`src/rtl/comp42_row_pipe.sv`:
```
// ---------------------------------------------------------------------------
// comp42_row_pipe
//   A row of WIDTH 4:2 compressor columns for partial-product reduction.
//   Four WIDTH-bit operands are reduced to a Sum/Carry pair. A final add then
//   forms the WIDTH+2 bit Result. Column carries chain from LSB to MSB. When
//   Mode=1, the low APPROX_LSB columns switch to a carry-free approximate cell.
//   The row sits behind a two-stage valid/ready pipeline:
//   S1 holds the compressor outputs, and S2 holds the outputs plus Result.
//
// Ports
//   clk, rst_n        clock (rising edge) and async active-low reset
//   In_valid/In_ready input handshake; In_ready is combinational
//   X1..X4            operands, sampled with the beat
//   Mode              0 = exact, 1 = approximate low columns
//   Out_valid/Out_ready output handshake
//   Sum, Carry, Cout  S2 copy of the compressor vectors
//                     Carry bit i has weight 2^(i+1); Cout has weight 2^WIDTH
//   Result            Sum + (Carry<<1) + (Cout<<WIDTH)
// ---------------------------------------------------------------------------
module comp42_row_pipe #(
    parameter int unsigned WIDTH      = 16,
    parameter int unsigned APPROX_LSB = 4
) (
    input  logic             clk,
    input  logic             rst_n,
    input  logic             In_valid,
    output logic             In_ready,
    input  logic [WIDTH-1:0] X1,
    input  logic [WIDTH-1:0] X2,
    input  logic [WIDTH-1:0] X3,
    input  logic [WIDTH-1:0] X4,
    input  logic             Mode,
    output logic             Out_valid,
    input  logic             Out_ready,
    output logic [WIDTH-1:0] Sum,
    output logic [WIDTH-1:0] Carry,
    output logic             Cout,
    output logic [WIDTH+1:0] Result
);

    // Combinational compressor row
    logic [WIDTH-1:0] row_sum;
    logic [WIDTH-1:0] row_carry;
    logic             row_cout;

    always_comb begin
        logic chain;
        logic s;
        logic co;
        row_sum   = '0;
        row_carry = '0;
        chain     = 1'b0;
        s         = 1'b0;
        co        = 1'b0;
        for (int unsigned i = 0; i < WIDTH; i++) begin
            if (Mode && (i < APPROX_LSB)) begin
                // The approximate cell neither uses nor produces a chained carry.
                row_sum[i]   = (X1[i] ^ X2[i]) | (X3[i] ^ X4[i]);
                row_carry[i] = (X1[i] & X2[i]) | (X3[i] & X4[i]);
                co           = 1'b0;
            end else begin
                s            = X1[i] ^ X2[i] ^ X3[i];
                co           = (X1[i] & X2[i]) | (X1[i] & X3[i]) | (X2[i] & X3[i]);
                row_sum[i]   = s ^ X4[i] ^ chain;
                row_carry[i] = (s & X4[i]) | (s & chain) | (X4[i] & chain);
            end
            chain = co;
        end
        row_cout = chain;
    end

    // Pipeline registers
    logic             s1_v_q,     s1_v_d;
    logic [WIDTH-1:0] s1_sum_q,   s1_carry_q;
    logic             s1_cout_q;
    logic             s2_v_q,     s2_v_d;
    logic [WIDTH-1:0] s2_sum_q,   s2_carry_q;
    logic             s2_cout_q;
    logic [WIDTH+1:0] s2_result_q, s2_result_d;
    logic             s1_en;
    logic             s2_en;

    always_comb begin
        s2_en  = s1_v_q & (~s2_v_q | Out_ready);
        s1_en  = ~s1_v_q | s2_en;
        // When S1 may load, its valid flag simply follows the input.
        s1_v_d = s1_en ? In_valid : s1_v_q;
        if (s2_en) begin
            s2_v_d = 1'b1;
        end else if (Out_ready) begin
            s2_v_d = 1'b0;
        end else begin
            s2_v_d = s2_v_q;
        end
        s2_result_d = {2'b00, s1_sum_q}
                    + {1'b0, s1_carry_q, 1'b0}
                    + {1'b0, s1_cout_q, {WIDTH{1'b0}}};
    end

    always_ff @(posedge clk or negedge rst_n) begin
        if (!rst_n) begin
            s1_v_q      <= 1'b0;
            s1_sum_q    <= '0;
            s1_carry_q  <= '0;
            s1_cout_q   <= 1'b0;
            s2_v_q      <= 1'b0;
            s2_sum_q    <= '0;
            s2_carry_q  <= '0;
            s2_cout_q   <= 1'b0;
            s2_result_q <= '0;
        end else begin
            s1_v_q <= s1_v_d;
            s2_v_q <= s2_v_d;
            if (s1_en && In_valid) begin
                s1_sum_q   <= row_sum;
                s1_carry_q <= row_carry;
                s1_cout_q  <= row_cout;
            end
            if (s2_en) begin
                s2_sum_q    <= s1_sum_q;
                s2_carry_q  <= s1_carry_q;
                s2_cout_q   <= s1_cout_q;
                s2_result_q <= s2_result_d;
            end
        end
    end

    assign In_ready  = s1_en;
    assign Out_valid = s2_v_q;
    assign Sum       = s2_sum_q;
    assign Carry     = s2_carry_q;
    assign Cout      = s2_cout_q;
    assign Result    = s2_result_q;

endmodule
```
`config.mk`:
```
export PLATFORM = asap7
export DESIGN_NAME = comp42_row_pipe
export DESIGN_NICKNAME = d
export VERILOG_FILES = /design/src/rtl/comp42_row_pipe.sv
export SDC_FILE = /design/constraint.sdc
export NUM_CORES = 1
export LEC_CHECK = 0
export BUFFER_PORTS_ARGS = -buffer_cell BUFx2_ASAP7_75t_R
export CAP_MARGIN = 20
export CORE_UTILIZATION = 57
export CORNER = BC
export DETAILED_ROUTE_END_ITERATION = 8
export GPL_ROUTABILITY_DRIVEN = 1
export PLACE_DENSITY = 0.81
export SLEW_MARGIN = 20
export SYNTH_ARGS = -nofsm -noshare
export SYNTH_HDL_FRONTEND = slang
export SYNTH_SLANG_ARGS = --single-unit
```
`constraint.sdc`:
```
# times in ps, capacitances in fF
create_clock -name clk -period 301 [get_ports clk]
set_input_delay 90.3 -clock clk [delete_from_list [all_inputs] [get_ports clk]]
set_output_delay 90.3 -clock clk [all_outputs]
set_load 1 [all_outputs]
```
==> metrics.md, run 1 <==
| Metric | Value |
|---|---|
| Count of pins over their slew limit | `0` |
| Outcome | `completed` |
| Fmax | `3779 MHz` |
| Most common cell after layout, fill and taps aside | `INVx1` |
| Post-synthesis register bit count | `85` |
| Number of global-route vias before repair | `5446` |
| Die height | `roughly 14 um` |
| Post-DP Area | `96.74 um^2` |
| Worst path top cell family by delay | `flip-flops` |
| Starting Density | `58.36%` |
| Final period utilization | `87.92%` |
| CTS tree | `built` |
| Post-CTS Resized | `0` |
| Cell Pwr Density | `around 19000 nW/um^2` |
| Clk_skew | `3.557 ps` |
| GRT overflow | `0` |
| Sw power | `693.8 uW` |
| Drt drc | `0` |
| Cell Area, Synth | `around 84 um^2` |
| CP max stage delay | `55 ps` |
| Synth Area per Inst | `0.1364 um^2` |
| Clock Path Buffers | `2` |
| Part of the power in combinational logic | `49.6%` |
| Internal | `1.192 mW` |
| Hold depth | `1` |
| Post-CTS Setup Repair Bufs | `0` |
| Largest net degree at the start of global routing | `86` |
| CORE AREA | `143.7 um^2` |
| HPWL Detailed | `between 1000 and 1500 um` |
| Hold Buf Count CTS | `0` |
| I/O pin cnt | `122` |
| Worst Max-Slew Pin Slew | `158.3 ps` |
| DRT iter0 DRCs | `164` |
| Global placer's final weighted congestion | `0.5532` |
| Ys flop type | `DFFASRHQNx1` |
| TritonCTS Buffers | `9` |
| Crit path required time | `211 ps` |
| Worst Path Arrival | `~170 ps` |
| Design Area, Final | `98.43 um^2` |
| Yosys cell types | `37` |
| Final core utilization | `a little under 70%` |
| Share of layout cells above drive strength 1 | `37.05%` |
| RSZ-0062 raised after global routing | `no` |
| Crit path from | `Out_valid` |
| Register-to-Register Path Depth | `8` |
| Minimum clock period | `around 260 ps` |
| WP depth | `2` |
| YS warnings | `1` |
| Post-Layout Cell Count | `roughly 900` |
| Max-slew headroom | `roughly half` |
| Register area share after synthesis | `between 30% and 40%` |
| Hold Startpoint | `Result[17]` |
| Via Count | `5555` |
| Total power | `1.886 mW` |
| CTS clk-pin slew, worst paths | `20 ps` |
| Maxcap violations | `0` |
| ANT nets after route | `0` |
| Htree depth | `3` |
| Buf+Inv Stages, Crit Path | `1` |
| Layout area overhead | `17.37%` |
| Clk pwr share | `14.2%` |
| Via density | `6.207` |
| FF-to-FF Start | `s1_sum_q[1]` |
| Total clock sinks | `85` |
| Crit path cell chain | `OR3x1 -> BUFx2` |
| Most frequent cells in the layout | `INVx1 (125), BUFx2 (121), DFFASRHQNx1 (85), TIEHIx1 (85), OA21x2 (57)` |
| WL final | `1466 um` |
| Fin. Hold Viols | `0` |
| Register share of total power | `a little over a third` |
| Nets | `around 900` |
| Wire length per cell | `1.638 um` |
| Pleak | `just over 50 nW` |
| Port bufs | `121` |
| CP max stage cell | `DFFASRHQNx1` |
| Setup TNS | `0 ps` |
| Worst-Skew Late Latency | `between 40 and 50 ps` |
| Placed cell count | `880` |
| Post-synth ARST share | `100.0%` |
| Setup violations, final | `0` |
| Root buf cell | `BUFx4` |
| Post-Synthesis Cells | `615` |
| Number of antenna diodes | `0` |
| GRT Util Overall | `9.392%` |
| Max VDD drop | `4.578 mV` |
| Die X-Extent | `14.13 um` |
| R2r setup slk | `approximately 47 ps` |
| Setup crit end kind | `output pin` |
| Crit start category | `register` |
| Peak fanout along the critical path | `10` |
| Die area | `199.6 um^2` |
| Crit Path Class | `reg2out` |
| Worst hold path class | `reg2reg` |
| Sw frac | `a little under two fifths` |
| Drt first pass iters | `3` |
| # rows | `44` |
| First-pass GRT wire length | `2443 um` |
## per-layer routing
metal  track usage [%]  up-vias  routed length, um
M5               3.654        0                 67
M6                   0        0                  0
M4               3.420       68                164
M3               17.48      324                687
M2               21.92     3005                546
M1                   -     2158                  -
M7                   0        -                  0
## worst paths after layout
path                                       end
worst min register to register      Result[17]
max in group asynchronous               Sum[6]
min in group asynchronous       s1_carry_q[12]
worst min-delay path                Result[17]
worst max register to register       Result[9]
worst max-delay path                  In_ready
## cell families after synthesis
kind of cell | Yosys count | synth area share (%)
other | 1 | 0.05216
AND/OR/NAND/NOR | 151 | 16.41
XOR/XNOR | 41 | 7.893
buffers and inverters | 163 | 10.52
adder cells (fa/ha/maj) | 35 | 7.667
flip-flops | 85 | 38.42
AO/OA/AOI/OAI | 139 | 19.04
## Yosys cell counts (4+ instances only)
| cell type | n | area share (%) |
|---|---|---|
| BUFx3 | 8 | 0.83 |
| OAI21x1 | 4 | 0.56 |
| AO221x1 | 7 | 1.2 |
| XNOR2x2 | 25 | 4.8 |
| AND2x2 | 22 | 2.3 |
| FAx1 | 25 | 6.1 |
| BUFx2 | 22 | 1.9 |
| BUFx4f | 4 | 0.56 |
| AND3x1 | 13 | 1.4 |
| BUFx6f | 4 | 0.70 |
| INVx1 | 125 | 6.5 |
| XOR2x2 | 13 | 2.5 |
| DFFASRHQNx1 | 85 | 38 |
| OR3x1 | 17 | 1.8 |
| AOI21x1 | 6 | 0.83 |
| OA21x2 | 57 | 6.9 |
| AOI211x1 | 8 | 1.7 |
| AO21x1 | 34 | 3.5 |
| MAJx2 | 9 | 1.4 |
| NAND2x1 | 52 | 5.4 |
| OA211x2 | 7 | 0.97 |
| OR2x2 | 9 | 0.94 |
| NOR2x1 | 29 | 3.0 |
| NAND3x1 | 4 | 0.76 |
## per-stage QoR
stage,setup slack (ps),hold WS [ps]
floorplan,60.94,37.22
global placement,40.77,38.75
detailed placement,39.62,41.19
CTS,35.23,41.27
global route,30.32,42.41
finish,36.37,40.56
## power groups by stage
stage                     sequential [mW]  combinational, mW  clock (mW)
final                               0.684              0.935       0.267
after global placement              0.692              0.925           0
after CTS                           0.684              0.939       0.269
after detailed placement            0.695              0.937           0
after floorplan                     0.635              0.833           0
after global routing                0.692              0.980       0.279
## sequential cells by signal, indices dropped and copies added, names as in the netlist
register,flops
s1_v_q,1
Out_valid,1
Carry,16
s1_carry_q,16
Result,17
Cout,1
s1_cout_q,1
Sum,16
s1_sum_q,16
## final cells by class
| type | count | area (um^2) |
|---|---|---|
| inverters | 125 | 5.468 |
| tie cells | 85 | 3.718 |
| flip-flops and latches | 85 | 32.22 |
| well taps | 88 | 2.566 |
| repair buffers | 131 | 9.929 |
| clock buffers | 11 | 1.327 |
| multi-input cells | 366 | 42.84 |
| clock inverters | 4 | 0.3645 |
| fillers | 783 | 45.27 |
Power figures use the tool's default switching activity.
==> run 2: changes to the inputs <==
Settings changed: CORE_UTILIZATION 57 to 52, HOLD_SLACK_MARGIN set to 6.0, PLACE_DENSITY 0.81 to 0.77.
Clock period 301 ps to 230 ps, I/O delays scaled along.
==> run 2 against run 1 <==
  * The flow now finishes with violations (setup timing)
  * Worst setup slack got worse by 39 ps
  * Global-route usage shrank 0.15 points
  * Critical path type is now reg2reg
  * Utilization decreased by 3.6 points
  * Combinational power is 44% higher
  * Highest routed layer unchanged
  * Die area grew 8.2%
  * Sequential power grew 26%
==> metrics.md, run 2 (same netlist as run 1, synthesis figures left out) <==
| Metric | Value |
|---|---|
| Crit start category | `register` |
| GRT overflow | `0 (unchanged)` |
| Worst path top cell family by delay | `adder cells` |
| # rows | `46 (+4.5%)` |
| Internal | `1.657 mW (+39%)` |
| Clock Path Buffers | `2 (unchanged)` |
| Setup Slack @ Placement | `-1.645 ps (-41.27 ps)` |
| WL final | `1571 um (+7.2%)` |
| CP max stage delay | `47 ps (-8 ps)` |
| Number of global-route vias before repair | `5719 (+5.0%)` |
| Crit path cell chain | `NOR2x1 -> FAx1 -> MAJx2 -> MAJx2 -> OAI22x1 -> BUFx3 -> AOI211x1 -> XOR2x2 -> OA21x2` |
| Setup crit end kind | `register` |
| WL M3 | `748 um (+8.9%)` |
| Clk pwr share | `14.0% (-0.2 points)` |
| ANT nets after route | `0 (unchanged)` |
| Pleak | `54.14 nW (+5.4%)` |
| Root buf cell | `BUFx4` |
| CP max stage cell | `DFFASRHQNx1` |
| Max-slew headroom | `75.09% (+25 points)` |
| Number of antenna diodes | `0 (unchanged)` |
| Fin. Hold Viols | `0 (unchanged)` |
| Layout area overhead | `21.52%` |
| Buf+Inv Stages, Crit Path | `1 (unchanged)` |
| Via Count | `5782 (+4.1%)` |
| Minimum clock period | `approximately 230 ps` |
| Cell Pwr Density | `25210 nW/um^2 (+32%)` |
| Nets | `934 (+4.1%)` |
| I/O pin cnt | `122 (unchanged)` |
| Drt drc | `0 (unchanged)` |
| Sw power | `912.3 uW (+31%)` |
| Most common cell after layout, fill and taps aside | `BUFx2` |
| First-pass GRT wire length | `2564 um (+5.0%)` |
| GRT Util Overall | `9.243% (-0.15 points)` |
| Largest net degree at the start of global routing | `49 (-43%)` |
| Failing checks | `setup timing` |
| Final core utilization | `64.94% (-3.6 points)` |
| Cell mode on critical path | `MAJx2` |
| Share of layout cells above drive strength 1 | `40.12% (+3.1 points)` |
| Via density | `6.171 (-0.58%)` |
| Drt first pass iters | `3 (unchanged)` |
| Final WS setup | `-2.872 ps (-39.24 ps)` |
| Largest register FFs | `17 (unchanged)` |
| Crit path required time | `265 ps (+54 ps)` |
| Maxcap violations | `0 (unchanged)` |
| Crit Path Class | `reg2reg` |
| Wire length per cell | `1.677 um (+2.4%)` |
| RSZ-0062 raised after global routing | `yes` |
| Routed M4 length | `157 um (-4.3%)` |
| Outcome | `complete, but fails checks` |
| Clk_skew | `2.516 ps (-1.041 ps)` |
| Register share of total power | `33.4% (-2.9 points)` |
| TritonCTS Buffers | `9 (unchanged)` |
| CORE AREA | `156.9 um^2 (+9.2%)` |
| Max VDD drop | `5.587 mV (+22%)` |
| Sw frac | `35.51% (-1.3 points)` |
| DRT iter0 DRCs | `128 (-22%)` |
| Fmax | `4294 MHz` |
| Starting Density | `53.44% (-4.9 points)` |
| Worst Path Arrival | `268 ps (+93 ps)` |
| Peak fanout along the critical path | `3 (-7)` |
| Hold_ws | `24.58 ps (-15.97 ps)` |
| Die area | `216.1 um^2 (+8.2%)` |
| Total clock sinks | `85 (unchanged)` |
| Hold Buf Count CTS | `0 (unchanged)` |
| Setup violations, final | `2 (+2)` |
| Worst hold path class | `in2async` |
| Worst Max-Slew Pin Slew | `79.70 ps (-78.56 ps)` |
| HPWL Detailed | `1318 um (+10%)` |
| Count of pins over their slew limit | `0 (unchanged)` |
| Htree depth | `3 (unchanged)` |
| Final period utilization | `101.2%` |
| CTS clk-pin slew, worst paths | `17 ps (-2 ps)` |
| CTS tree | `built` |
| Worst-Skew Late Latency | `48 ps (about the same)` |
| Global placer's final weighted congestion | `0.5565 (+0.60%)` |
| Part of the power in combinational logic | `52.6% (+3.0 points)` |
| Die X-Extent | `14.70 um (+4.0%)` |
| Layout filler cell count | `841 (+7.4%)` |
| Port bufs | `121 (unchanged)` |
| Most frequent cells in the layout | `BUFx2 (125), INVx1 (124), DFFASRHQNx1 (85), TIEHIx1 (85), OA21x2 (57)` |
| WL M2 | `582 um (+6.6%)` |
| Die height | `14.70 um (+4.0%)` |
[run 2: cell types whose count changed in the layout (fill, tap and decap cells not counted), sizes merged]
cell	before	now
BUF	142	184
INV	129	125
[run 2: path summary, 6_finish.rpt]
path / depth (start not counted) / startpoint / end / slack [ps]
max: 9 / s1_carry_q[0] / Result[15] / -3
max reg2reg: 9 / s1_carry_q[0] / Result[15] / -3
max in group asynchronous: 2 / rst_n / Carry[5] / 148
min reg2reg: 1 / Result[17] / Result[17] / 39
min in group clk: 2 / Out_ready / Out_valid / 29
min: 1 / rst_n / Carry[10] / 25
[run 2: worst register-to-register path: stages, from the launching register on]
cell         delay [ps]
DFFASRHQNx1          47
NOR2x1               18
FAx1                 20
MAJx2                25
MAJx2                22
OAI22x1              16
BUFx3                18
AOI211x1             14
XOR2x2               27
OA21x2               15
[run 2: area by class of cell]
type	instances	area, um^2	area share (%)
Timing Repair Buffer	168	13.17	12.92
Clock buffer	16	1.793	1.760
Tie cell	85	3.718	3.648
Inverter	125	5.482	5.379
Sequential cell	85	32.22	31.62
Multi-Input combinational cell	366	42.85	42.05
Tap cell	92	2.683	2.632
[run 2: metal layers]
metal	part of all wire, %	global-route usage (%)	up-vias
M1	-	-	2235
M5	5.2	3.724	0
M4	10	3.387	72
M6	0	0	0
M7	0	0	-
M2	37	20.64	3166
M3	48	17.85	309
[run 2: power by group through the flow]
stage | clock (mW) | combinational (mW) | sequential (mW)
2_1_floorplan | 0 | 1.09 | 0.831
3_3_place_gp | 0 | 1.32 | 0.869
3_5_place_dp | 0 | 1.34 | 0.873
4_1_cts | 0.361 | 1.35 | 0.859
5_1_grt | 0.378 | 1.41 | 0.868
6_report | 0.359 | 1.35 | 0.859
[run 2: metrics by stage]
step | cells | TNS, ps | area (um^2) | power, mW
floorplan | 699 | -12.86 | 87.54 | 1.921
global placement | 916 | 0 | 99.65 | 2.190
detailed placement | 916 | -1.645 | 99.65 | 2.212
CTS | 934 | 0 | 101.7 | 2.566
global route | 937 | -17.92 | 101.9 | 2.659
finish | 937 | -3.673 | 101.9 | 2.569
[run 2: repair_timing]
item                       CTS  global route
setup endpoints to repair    5             4
setup buffers                2             3
pin swaps                    5             4
resized for setup            2             0
gates cloned                 0             0
